[src/rtl/rwc_irq_bank.sv]
// rwc_irq_bank
//   Bank of NREG write-1-to-clear interrupt status registers. Each register k
//   has a companion mask register and a sticky overflow register at
//   BASE_ADDR+3k (status), +3k+1 (mask) and +3k+2 (overflow). Status bits are
//   set by rising edges on i_evt and cleared over the register bus: by
//   write-1-to-clear, or by read-to-clear when RC_MODE=1. A registered
//   per-register pending vector and a combined interrupt line are driven out.
//
//   Optional build macro RWC_IRQ_SYNC_EN: when defined, i_evt passes through a
//   two-flop synchroniser before edge detection (adds two cycles of latency).
//
// Ports
//   i_clk, i_rst_n  clock, asynchronous active-low reset
//   i_wen, i_ren    bus write / read strobes
//   i_acc_en        access permission, gates both strobes
//   i_addr, i_wdata bus address / write data
//   o_rdata         combinational read data, 0 when no effective read
//   i_evt           level event inputs, register k at [k*DW +: DW]
//   o_status        current status bits, register k at [k*DW +: DW]
//   o_irq_vec       registered per-register pending (status & mask != 0)
//   o_irq           registered OR of all pending bits

module rwc_irq_bank #(
  parameter int            DW        = 8,
  parameter int            AW        = 8,
  parameter int            NREG      = 4,
  parameter logic [AW-1:0] BASE_ADDR = '0,
  parameter logic [DW-1:0] STS_RST   = '0,
  parameter logic [DW-1:0] MASK_RST  = '0,
  parameter logic          RC_MODE   = 1'b0
) (
  input  logic               i_clk,
  input  logic               i_rst_n,
  input  logic               i_wen,
  input  logic               i_ren,
  input  logic               i_acc_en,
  input  logic [AW-1:0]      i_addr,
  input  logic [DW-1:0]      i_wdata,
  output logic [DW-1:0]      o_rdata,
  input  logic [NREG*DW-1:0] i_evt,
  output logic [NREG*DW-1:0] o_status,
  output logic [NREG-1:0]    o_irq_vec,
  output logic               o_irq
);

  localparam longint LAST_ADDR = longint'(BASE_ADDR) + longint'(3 * NREG) - longint'(1);
  localparam longint MAX_ADDR  = (longint'(1) << AW) - longint'(1);

  generate
    if (NREG < 1 || NREG > 16) begin : g_bad_nreg
      $error("rwc_irq_bank: NREG must be in 1..16");
    end
    if (LAST_ADDR > MAX_ADDR) begin : g_bad_map
      $error("rwc_irq_bank: register map does not fit in the address space");
    end
  endgenerate

  logic [DW-1:0] sts_q [NREG];
  logic [DW-1:0] msk_q [NREG];
  logic [DW-1:0] ovf_q [NREG];

  logic [NREG*DW-1:0] evt_s;
  logic [NREG*DW-1:0] evt_d_q;
  logic [NREG*DW-1:0] evt_edge;

`ifdef RWC_IRQ_SYNC_EN
  logic [NREG*DW-1:0] sync1_q;
  logic [NREG*DW-1:0] sync2_q;

  always_ff @(posedge i_clk or negedge i_rst_n) begin
    if (!i_rst_n) begin
      sync1_q <= '0;
      sync2_q <= '0;
    end else begin
      sync1_q <= i_evt;
      sync2_q <= sync1_q;
    end
  end

  assign evt_s = sync2_q;
`else
  assign evt_s = i_evt;
`endif

  // evt_d resets to 0, so an input already high at reset release is seen as
  // a rising edge in the first clocked cycle.
  always_ff @(posedge i_clk or negedge i_rst_n) begin
    if (!i_rst_n) evt_d_q <= '0;
    else          evt_d_q <= evt_s;
  end

  assign evt_edge = evt_s & ~evt_d_q;

  // Offset is one bit wider than the address so that addresses below
  // BASE_ADDR wrap to a large value and never match a register slot.
  logic [AW:0] off_ext;
  logic        wr_ok;
  logic        rd_ok;

  assign off_ext = {1'b0, i_addr} - {1'b0, BASE_ADDR};
  assign wr_ok   = i_wen & i_acc_en;
  assign rd_ok   = i_ren & i_acc_en;

  logic [NREG-1:0] wr_sts, wr_msk, wr_ovf, rd_sts;

  always_comb begin
    wr_sts  = '0;
    wr_msk  = '0;
    wr_ovf  = '0;
    rd_sts  = '0;
    o_rdata = '0;
    for (int k = 0; k < NREG; k++) begin
      if (off_ext == (AW+1)'(3 * k)) begin
        wr_sts[k] = wr_ok;
        rd_sts[k] = rd_ok;
        if (rd_ok) o_rdata = sts_q[k];
      end
      if (off_ext == (AW+1)'(3 * k + 1)) begin
        wr_msk[k] = wr_ok;
        if (rd_ok) o_rdata = msk_q[k];
      end
      if (off_ext == (AW+1)'(3 * k + 2)) begin
        wr_ovf[k] = wr_ok;
        if (rd_ok) o_rdata = ovf_q[k];
      end
    end
  end

  logic [DW-1:0]   sts_clr [NREG];
  logic [DW-1:0]   ovf_clr [NREG];
  logic [DW-1:0]   sts_d   [NREG];
  logic [DW-1:0]   ovf_d   [NREG];
  logic [NREG-1:0] pend;

  // A new edge always wins over a clear in the same cycle. Overflow looks at
  // the pre-update status, so it records the collision even when the bit is
  // being cleared at the same time.
  always_comb begin
    for (int k = 0; k < NREG; k++) begin
      if (RC_MODE) sts_clr[k] = {DW{rd_sts[k]}} & sts_q[k];
      else         sts_clr[k] = {DW{wr_sts[k]}} & i_wdata;
      ovf_clr[k] = {DW{wr_ovf[k]}} & i_wdata;
      sts_d[k]   = evt_edge[k*DW +: DW] | (sts_q[k] & ~sts_clr[k]);
      ovf_d[k]   = (evt_edge[k*DW +: DW] & sts_q[k]) | (ovf_q[k] & ~ovf_clr[k]);
      pend[k]    = |(sts_q[k] & msk_q[k]);
    end
  end

  always_ff @(posedge i_clk or negedge i_rst_n) begin
    if (!i_rst_n) begin
      for (int k = 0; k < NREG; k++) begin
        sts_q[k] <= STS_RST;
        msk_q[k] <= MASK_RST;
        ovf_q[k] <= '0;
      end
      o_irq_vec <= '0;
      o_irq     <= 1'b0;
    end else begin
      for (int k = 0; k < NREG; k++) begin
        sts_q[k] <= sts_d[k];
        ovf_q[k] <= ovf_d[k];
        if (wr_msk[k]) msk_q[k] <= i_wdata;
      end
      o_irq_vec <= pend;
      o_irq     <= |pend;
    end
  end

  always_comb begin
    o_status = '0;
    for (int k = 0; k < NREG; k++) o_status[k*DW +: DW] = sts_q[k];
  end

endmodule

[config.mk]
export PLATFORM = ihp-sg13g2
export DESIGN_NAME = rwc_irq_bank
export DESIGN_NICKNAME = d
export VERILOG_FILES = /design/src/rtl/rwc_irq_bank.sv
export SDC_FILE = /design/constraint.sdc
export NUM_CORES = 1
export LEC_CHECK = 0
export ABC_AREA = 0
export BUFFER_PORTS_ARGS = -buffer_cell sg13g2_buf_2
export CORE_UTILIZATION = 33
export CTS_CLUSTER_DIAMETER = 80
export DETAILED_ROUTE_END_ITERATION = 7
export GPL_ROUTABILITY_DRIVEN = 0
export PLACE_DENSITY = 0.59
export SYNTH_ARGS = -nofsm -noshare
export SYNTH_HDL_FRONTEND = slang
export SYNTH_SLANG_ARGS = --single-unit
export TNS_END_PERCENT = 5
[constraint.sdc]
create_clock -name i_clk -period 2.57 [get_ports i_clk]
set_input_delay 0.6425 -clock i_clk [delete_from_list [all_inputs] [get_ports i_clk]]
set_output_delay 0.6425 -clock i_clk [all_outputs]
set_load 0.1 [all_outputs]
### Yosys cells after proc, flatten, opt, wreduce, memory -nomap -nowiden

Index checks and enable logic that the tools add are counted.

* input bits: 53
* flip-flop bits (word level): 133
* logic and storage cells: 112
* output and inout port bits: 45

* reductions and logical operators: 6
* mux-type cells: 36
* bitwise logic cells: 44
* eq/ne operators: 11

Operators by type and width (number)
* $and A8 B8 Y8: 24
* $mux W8: 24
* $not A8 Y8: 8
* $or A8 B8 Y8: 8
* $and A32 B32 Y32: 1
* $eq A8 B3 Y1 const B: 4
* $eq A8 B4 Y1 const B: 4
* $not A32 Y32: 1
* $reduce_or A32 Y1: 1
* $reduce_or A8 Y1: 4
* $eq A8 B2 Y1 const B: 2
* $mux W1: 12
* $logic_not A9 Y1: 1
* $eq A8 B1 Y1 const B: 1
* $and A1 B1 Y1: 2

### Logic depth before layout (Yosys ltp)

Gate-level depths: netlist of the first run.

* word-level depth: 25
* mapped depth: 8
* mapped depth without buffers: 5

### Least setup slack after synthesis of the first run

OpenSTA, ideal clock, no wires.

* path kind: input to output
* start: input i_addr[1]
* end: output o_rdata[5]
* data required time: 1928 ps
* stages on the path: 6
* slack: -32 ps
* buffers on the path: 3
* data arrival time: 1959 ps
* cells stage by stage: buf_8 > buf_4 > buf_4 > mux4_1 > a21oi_1 > o21ai_1

* cells in the longest elaborated chain, start to end: 24
* elaborated cells between the ends (all ways): 35
* classes of those cells: eq/ne (11); mux (23); reduce/logical (1)

Ends and longest elaborated chain
* start, declared: line 37 `input logic [AW-1:0] i_addr,`
* $logic_not A9 Y1: line 113 `if (off_ext == (AW+1)'(3 * k)) begin`
* $mux W8: line 113
* $mux W8: line 120 `if (rd_ok) o_rdata = msk_q[k];`
* $mux W8: line 118 `if (off_ext == (AW+1)'(3 * k + 1)) begin`
* $mux W8: line 124 `if (rd_ok) o_rdata = ovf_q[k];`
* $mux W8: line 122 `if (off_ext == (AW+1)'(3 * k + 2)) begin`
* $mux W8: line 116 `if (rd_ok) o_rdata = sts_q[k];`
* $mux W8: line 113
* [... 8 more ...]
* $mux W8: line 124
* $mux W8: line 122
* $mux W8: line 116
* $mux W8: line 113
* $mux W8: line 120
* $mux W8: line 118
* $mux W8: line 124
* $mux W8 (*): line 122
* end, declared: line 39 `output logic [DW-1:0] o_rdata,`

Every way passes the cells marked *; elsewhere a longest branch is shown, timed or not.

### Worst setup path after layout of the first run

* start: input i_addr[3]
* end: output o_rdata[0]

The elaborated chain is that of the path after synthesis.

==> results_dict.tcl, run 1 <==
set metrics [dict create \
    status "complete, but fails checks" \
    violations "fanout limit" \
    power.density_nw_per_um2 407.5 \
    post-synth-top-count-cell "dfrbpq_1" \
    reg2reg_depth 3 \
    cts-resized-gates 0 \
    critPathLaunchType "primary input" \
    fp.dieArea_um2 47600 \
    synth_top_area_frac 0.5886 \
    hold_path_class "reg -> reg" \
    critPathArrivalTime_ns 1.83 \
    slew_headroom 0.7947 \
    whs_path_depth 2 \
    cts_hold_buf 0 \
    synth-seq-cells 133 \
    synth_cell_type_count 29 \
    cts_made_buffers 49 \
    setup_ws_ns 0.09718 \
    worstHoldStart "ovf_q[29]" \
    antenna_found_initial 0 \
    cts-htree-levels 5 \
    worst-r2r-setup-slack_ns 1.56 \
    netlist_instances 529 \
    io_pins 98 \
    yosys-top-cells-count "133 x dfrbpq_1, 75 x nand2_1, 58 x a22oi_1, 45 x nor2b_1, 40 x mux2_1" \
    cts_setup_buffers 0 \
    synth_area_per_cell_um2 20.93 \
    synth_fp_nets 582 \
    power_frac_clock 0.463 \
    synthTopCellsByArea "dfrbpq_1 59%, mux2_1 6.6%, a22oi_1 5.7%" \
    vias_per_cell 6.739 \
    rsz0062_at_grt "false" \
    rows 48 \
    dp.final_hpwl_mm 19.86 \
    drt_iter0_drc 284 \
    vdd_drop_max_uv 6526 \
    switching_power_uw 955.7 \
    slew_violations 0 \
    routed_wl_mm 25.88 \
    end_kind "output port" \
    finalSetupViolCount 0 \
    num_antenna_cells 0 \
    die_width_um 218.2 \
    firstDrtPassIters 4 \
    r2r_end "o_irq" \
    num_vias 4731 \
    final_nets 752 \
    clk-insertion-delay-late_ns 0.37 \
    syn2layout_area_growth_pct 24.61 \
    cts-root-buf "buf_8" \
    fin_crit_sh 0.9622 \
    drc 0 \
    max_clock_freq_mhz 404.4 \
    drive_gt1_frac 0.2293 \
    setup_tns_ns 0 \
    grt_max_degree 17 \
    min_period_ns 2.473 \
    grt_pass1_vias 5016 \
    rr_startpoint "o_status[4]" \
    synthFlopType "dfrbpq_1" \
    place_ws_ns 0.1422 \
    power_frac_seq 0.485 \
    drv_fanout 1 \
    min_to "ovf_q[29]" \
    start_util 0.3337 \
    synth_area_leader_cell "dfrbpq_1" \
    power_leakage_uw 1.320 \
    worstSetupPathType "in -> out" \
    drtAntennaViolNets 0 \
    die_h_um 218.2 \
    core-area_um2 33180 \
    power.total_uw 5622 \
    yosysWarnings 1 \
    ys_seq_area_frac 0.5886 \
    skew_ns 0.007147 \
    hold_violations 0 \
    combPwrFrac 0.052 \
    cts_buffer_depth 3 \
    crit_path_max_fanout 8 \
    cap_violations 0 \
    wl_per_cell_um 36.86 \
    synth_area_um2 11070 \
    worst_pin_slew_ns 0.5148 \
    swShare 0.1700 \
    internal_power_uw 4665 \
    cp_data_required_time_ns 1.93 \
    fillers 1967 \
    grt.total_usage 0.07344 \
    clkTransAtPathRegs_ns 0.02 \
    overflow 0 \
    grt_pass1_wl_mm 38.54 \
    portBuffers 97 \
    num_tap_cells 0 \
    clock-sinks 133 \
    cts_tree "done" \
]
==> worst max path at each step <==
stage / startpoint / endpoint / slack [ns] / cells after the start
2_1_floorplan: i_addr[0] / o_rdata[2] / 0.005 / 5
3_3_place_gp: i_addr[6] / o_rdata[2] / 0.15 / 6
3_5_place_dp: i_addr[6] / o_rdata[4] / 0.14 / 7
4_1_cts: i_addr[6] / o_rdata[2] / 0.14 / 6
5_1_grt: i_addr[1] / o_rdata[4] / 0.02 / 8
6_report: i_addr[3] / o_rdata[0] / 0.1 / 8
==> placed cells by master, fill, tap and decap left out, types with 4 or more instances in the layout <==
cell type and n:
a21oi_1 10, nor2_2 4, buf_1 48, nand3_1 4
buf_16 24, a22oi_1 58, a21o_1 32, buf_8 34
nor2_1 7, nand4_1 7, inv_1 38, o21ai_1 8
mux4_1 15, buf_2 93, mux2_1 40, nor2b_1 45
nand2_1 75, and2_1 6, dfrbpq_1 133
==> final cells by class <==
class | instances | area, µm² | share of cell area
timing repair buffer | 150 | 1579 | 0.1144
clock buffer | 49 | 1504 | 0.1090
clock inverter | 5 | 27.22 | 0.001973
multi-input combinational | 332 | 3992 | 0.2893
sequential | 133 | 6516 | 0.4723
inverter | 33 | 179.6 | 0.01302
==> metrics by stage <==
step,instance area (µm²),instances,util,hold slack [ns]
finish,13800,702,0.4158,0.3042
global route,13800,702,0.4158,0.3171
CTS,13800,702,0.4158,0.3047
detailed placement,12270,648,0.3696,0.2977
global placement,12270,648,0.3696,0.2970
floorplan,11090,529,-,0.2774
==> layer usage <==
metal	global-route usage	wire length, µm	vias to the layer above
Metal1	-	-	2340
Metal2	0.1847	13420	2266
Metal3	0.1158	11620	123
Metal4	0.0006468	835	2
Metal5	0	3	-
==> registers in the layout, summed over array words and instances (netlist names) <==
signal and count:
ovf_q 32, o_irq 1, o_status 32, msk_q 32, o_irq_vec 4, evt_d_q 32
==> worst max-delay path, cell delays in order <==
cell	delay, ns
buf_2	0.11
buf_1	0.21
mux2_1	0.16
a22oi_1	0.07
a21oi_1	0.11
a221oi_1	0.09
nor2_1	0.26
buf_16	0.17
==> power groups by stage <==
stage	Combinational (µW)	Sequential [µW]	Clock [µW]
after floorplan	119	2800	0
after global placement	291	2740	0
after detailed placement	295	2740	0
after CTS	296	2730	2630
after global routing	316	2730	2730
final	294	2730	2600
==> cell families (layout without fill, tap and decap cells) <==
kind of cell / after synthesis / after routing / synth area share
and+or+nand+nor: 166 / 166 / 0.1310
DFF: 133 / 133 / 0.5886
AOI/OAI and AO/OA: 111 / 111 / 0.1122
buffers and inverters: 64 / 237 / 0.05098
muxes: 55 / 55 / 0.1172
(Power assumes the default switching activity.)
==> inputs of run 2 (changes only) <==
- CELL_PAD_IN_SITES_DETAIL_PLACEMENT: not set -> 1
- CELL_PAD_IN_SITES_GLOBAL_PLACEMENT: not set -> 1
- PLACE_DENSITY: 0.59 -> 0.67
- SKIP_CTS_REPAIR_TIMING: not set -> 1
==> run 2 against run 1 <==
Net effect:
- the run still ends with fanout limit unresolved
- sequential power about the same
- clock skew up 0.0039 ns
- core utilization about the same
- die area unchanged
- sequential share of layout area about the same
- fmax down 0.57%
- non-clock buffer count down 3
- register-to-register slack worse by 0.10 ns
- global-route usage up 0.62 points
- worst setup slack worse by 0.014 ns
- first-iteration DRC count down 12%
==> results_dict.tcl, run 2 (synthesized netlist as in run 1, its figures left out) <==
set metrics [dict create \
    status "complete, but fails checks" \
    violations "fanout limit" \
    vdd_drop_max_uv 13120 \
    hold_violations 0 \
    fp.dieArea_um2 47600 \
    drt_iter0_drc 249 \
    rows 48 \
    r2r_end "o_irq" \
    cts_tree "done" \
    fillers 2168 \
    max_stage_delay_ns 0.30 \
    overflow 0 \
    final_nets 749 \
    cp-startpoint "i_addr[6]" \
    cap_violations 0 \
    power_leakage_uw 1.261 \
    cp_data_required_time_ns 1.93 \
    routed_wl_mm 28.18 \
    drive_gt1_frac 0.2361 \
    critPathArrivalTime_ns 1.84 \
    worstPathCellList "buf_2, or4_1, nor2_2, nand3_1, o21ai_1, buf_16" \
    vias_per_cell 6.856 \
    rsz0062_at_grt "false" \
    worst_pin_slew_ns 0.4015 \
    register_area_um2 6516 \
    cts-htree-levels 5 \
    num_tap_cells 0 \
    placed_cell_area_um2 12270 \
    hold_path_class "reg -> reg" \
    final_cell_mix "133 x dfrbpq_1, 95 x buf_2, 75 x nand2_1, 58 x a22oi_1, 45 x nor2b_1" \
    crit_path_max_fanout 7 \
    drtAntennaViolNets 0 \
    dp.final_hpwl_mm 21.38 \
    wl_per_cell_um 40.32 \
    finish.instance_area_um2 13800 \
    dpl.cell_count 645 \
    internal_power_uw 4667 \
    finalSetupViolCount 0 \
    cts_made_buffers 49 \
    portBuffers 97 \
    grt_max_degree 17 \
    clk-insertion-delay-late_ns 0.38 \
    setup_tns_ns 0 \
    die_h_um 218.2 \
    antenna_found_initial 0 \
    grt_pass1_vias 5246 \
    start_util 0.3337 \
    slew_headroom 0.8399 \
    critPathLaunchType "primary input" \
    reg2reg_depth 3 \
    power.density_nw_per_um2 409.4 \
    num_antenna_cells 0 \
    firstDrtPassIters 4 \
    layout_commonest_cell "dfrbpq_1" \
    multiInputGateArea_um2 3992 \
    power_frac_clock 0.464 \
    cts_buffer_depth 3 \
    io_pins 98 \
    min_period_ns 2.487 \
    final_cells 699 \
    fin_crit_sh 0.9677 \
    drv_fanout 1 \
    die_width_um 218.2 \
    grt.total_usage 0.07969 \
    rr_startpoint "o_status[25]" \
    skew_ns 0.01107 \
    syn2layout_area_growth_pct 24.66 \
    clkTransAtPathRegs_ns 0.03 \
    switching_power_uw 982.3 \
    grt_pass1_wl_mm 41.60 \
    core-area_um2 33180 \
    setup.worst_path.end "o_rdata[2]" \
    end_kind "output port" \
    clock-sinks 133 \
    power_frac_seq 0.482 \
    combPwrFrac 0.053 \
    critPathSlowestCell "or4_1" \
    whs_path_depth 2 \
    worstSetupPathType "in -> out" \
    drc 0 \
    slew_violations 0 \
    cts-root-buf "buf_8" \
    num_vias 4792 \
    max_clock_freq_mhz 402.1 \
    swShare 0.1739 \
    worst-r2r-setup-slack_ns 1.46 \
]
==> run 2: cell types whose count changed in the layout (fill, tap and decap cells not counted), sizes merged <==
cell  previous run  this run
buf            199       196
==> run 2: power by group through the flow <==
stage          sequential [µW]  clock (µW)  combinational, µW
6_report                  2730        2620                302
5_1_grt                   2730        2750                321
4_1_cts                   2730        2640                302
3_5_place_dp              2740           0                301
3_3_place_gp              2740           0                295
2_1_floorplan             2800           0                119
==> run 2: per-stage QoR <==
stage / util / hold slack, ns / power [µW] / setup WS [ns]
final: 0.4160 / 0.3053 / 5650 / 0.08306
after global routing: 0.4160 / 0.3173 / 5798 / 0.01063
after CTS: 0.4160 / 0.3031 / 5668 / 0.09424
after detailed placement: 0.3698 / 0.2960 / 3045 / 0.1001
after global placement: 0.3698 / 0.2961 / 3037 / 0.1230
after floorplan: - / 0.2774 / 2922 / 0.005334
==> run 2: layer usage <==
layer	track usage	wire length, µm
Metal5	0	0
Metal4	0.004805	1290
Metal3	0.1279	12570
Metal2	0.1934	14320
==> run 2: layout make-up <==
type / instances / area share
flip-flops and latches: 133 / 0.4721
multi-input cells: 332 / 0.2892
repair buffers: 147 / 0.1148
clock buffers: 49 / 0.1090
inverters: 33 / 0.01301
clock inverters: 5 / 0.001972
==> run 2: how the worst min path moves through the flow <==
stage	endpoint	from
3_3_place_gp	ovf_q[3]	ovf_q[3]
6_report	ovf_q[19]	ovf_q[19]
2_1_floorplan	ovf_q[24]	ovf_q[24]
3_5_place_dp	ovf_q[26]	ovf_q[26]
4_1_cts	ovf_q[26]	ovf_q[26]
5_1_grt	evt_d_q[23]	i_evt[23]
==> run 2: worst max-delay path, delay by kind of cell <==
family	cells	cell delay [ns]
AOI/OAI and AO/OA	1	0.28
buffers and inverters	2	0.24
and+or+nand+nor	3	0.68
==> inputs of run 3 (changes only) <==
- CORE_UTILIZATION: 33 -> 51
- PLACE_DENSITY: 0.67 -> 0.95
==> run 3 against run 2 <==
Net effect:
- the flow still finishes with violations (fanout limit)
- cell count grew 0.72%
- clock skew is essentially flat
- register-to-register slack is essentially flat
- combinational power grew 5%
- clock power is essentially flat
- sequential share of layout area shrank 0.11 points
- worst setup slack gained 0.010 ns
- die area shrank 30%
- critical path type unchanged
==> results_dict.tcl, run 3 (synthesized netlist as in run 1, its figures left out) <==
set metrics [dict create \
    rsz0062_at_grt "false" \
    io_pins 98 \
    reg2reg_depth 3 \
    clkTransAtPathRegs_ns 0.02 \
    portBuffers 97 \
    slew_headroom 0.8220 \
    end_kind "output port" \
    cp_data_required_time_ns 1.93 \
    wl_per_cell_um 46.31 \
    setup_tns_ns 0 \
    min_to "o_status[18]" \
    r2r_end "o_irq" \
    whs_path_depth 2 \
    worstSetupPathType "in -> out" \
    cts_buffer_depth 3 \
    antenna_found_initial 0 \
    cts_tree "done" \
    vias_per_cell 7.896 \
    vdd_drop_max_uv 3907 \
    grt.total_usage 0.1333 \
    grt_pass1_wl_mm 47.93 \
    swShare 0.1810 \
    grt_pass1_vias 5595 \
    drtAntennaViolNets 0 \
    internal_power_uw 4667 \
    hold_slack_ns 0.3202 \
    violations "fanout limit" \
    final_cells 704 \
    die_h_um 182.3 \
    critPathArrivalTime_ns 1.83 \
    crit_path_max_fanout 8 \
    fin_crit_sh 0.9638 \
    final_cell_mix "133 x dfrbpq_1, 96 x buf_2, 75 x nand2_1, 58 x a22oi_1, 45 x buf_1" \
    die_width_um 182.3 \
    worst_pin_slew_ns 0.4464 \
    syn2layout_area_growth_pct 24.96 \
    clk-insertion-delay-late_ns 0.38 \
    cts-htree-levels 5 \
    worstHoldStart "evt_d_q[18]" \
    drc 0 \
    clock-sinks 133 \
    slew_violations 0 \
    cts-root-buf "buf_8" \
    hold_violations 0 \
    cap_violations 0 \
    layout_commonest_cell "dfrbpq_1" \
    hold_path_class "reg -> reg" \
    placed_cell_area_um2 12300 \
    dp.final_hpwl_mm 21.53 \
    core-area_um2 21100 \
    status "complete, but fails checks" \
    rows 38 \
    grt_max_degree 17 \
    power_leakage_uw 0.4981 \
    num_antenna_cells 0 \
    combPwrFrac 0.055 \
    drive_gt1_frac 0.2372 \
    start_util 0.5248 \
    rr_startpoint "o_status[28]" \
    max_clock_freq_mhz 403.7 \
    routed_wl_mm 32.60 \
    switching_power_uw 1032 \
    num_vias 5559 \
    overflow 0 \
    min_period_ns 2.477 \
    cts_made_buffers 49 \
    drt_iter0_drc 385 \
    num_tap_cells 0 \
    drv_fanout 1 \
    skew_ns 0.01135 \
    finish.instance_area_um2 13830 \
    firstDrtPassIters 5 \
    critPathLaunchType "primary input" \
    power_frac_seq 0.479 \
    dpl.cell_count 650 \
    finalSetupViolCount 0 \
    worst-r2r-setup-slack_ns 1.46 \
    fillers 1203 \
    final_nets 754 \
    power.density_nw_per_um2 411.9 \
    power_frac_clock 0.466 \
    fp.dieArea_um2 33250 \
]
run 3: cell types whose count changed in the layout (fill, tap and decap cells not counted):
| cell | change |
|---|---|
| buf_8 | -1 |
| buf_1 | +4 |
| buf_4 | +1 |
| buf_2 | +1 |
| nor2b_1 | -1 |
| nor2b_2 | +1 |
run 3: cell type report:
class                           count  area (µm²)  share of cell area
Sequential cell                   133        6516              0.4710
Multi-Input combinational cell    332        3995              0.2888
Timing Repair Buffer              152        1613              0.1166
Clock buffer                       49        1504              0.1087
Inverter                           33       179.6             0.01298
Clock inverter                      5       27.22            0.001967
run 3: power by group through the flow:
stage / logic [µW] / registers (µW) / clock network [µW]
finish: 316 / 2730 / 2650
global route: 329 / 2730 / 2760
CTS: 310 / 2730 / 2650
detailed placement: 300 / 2740 / 0
global placement: 285 / 2740 / 0
floorplan: 119 / 2800 / 0
run 3: worst max-delay path, stage by stage:
cell and delay (ns):
buf_2 0.10, nor2b_1 0.19, and2_1 0.27, buf_1 0.15
a22oi_1 0.10, a21oi_1 0.14, buf_2 0.13, buf_16 0.09
run 3: how the worst max path moves through the flow:
stage / startpoint / to / slack, ns / cells past startpoint
finish: i_addr[2] / o_rdata[6] / 0.09 / 8
global route: i_addr[6] / o_rdata[6] / 0.03 / 8
CTS: i_addr[3] / o_rdata[5] / 0.03 / 7
detailed placement: i_addr[3] / o_rdata[2] / 0.13 / 8
global placement: i_addr[3] / o_rdata[2] / 0.21 / 8
floorplan: i_addr[0] / o_rdata[2] / 0.005 / 5
run 3: stage by stage:
stage                     total power, µW    util  setup WS [ns]
final                                5699  0.6557        0.09314
after floorplan                      2922       -       0.005334
after detailed placement             3044  0.5829         0.1326
after global placement               3027  0.5829         0.2103
after global routing                 5816  0.6557        0.02575
after CTS                            5688  0.6555        0.03430
run 3: per-layer routing:
metal / vias to the layer above / GRT usage / wire [µm]
Metal2: 2774 / 0.3482 / 16220
Metal5: - / 0.001164 / 169
Metal1: 2349 / - / -
Metal3: 415 / 0.1808 / 12920
Metal4: 21 / 0.02540 / 3296
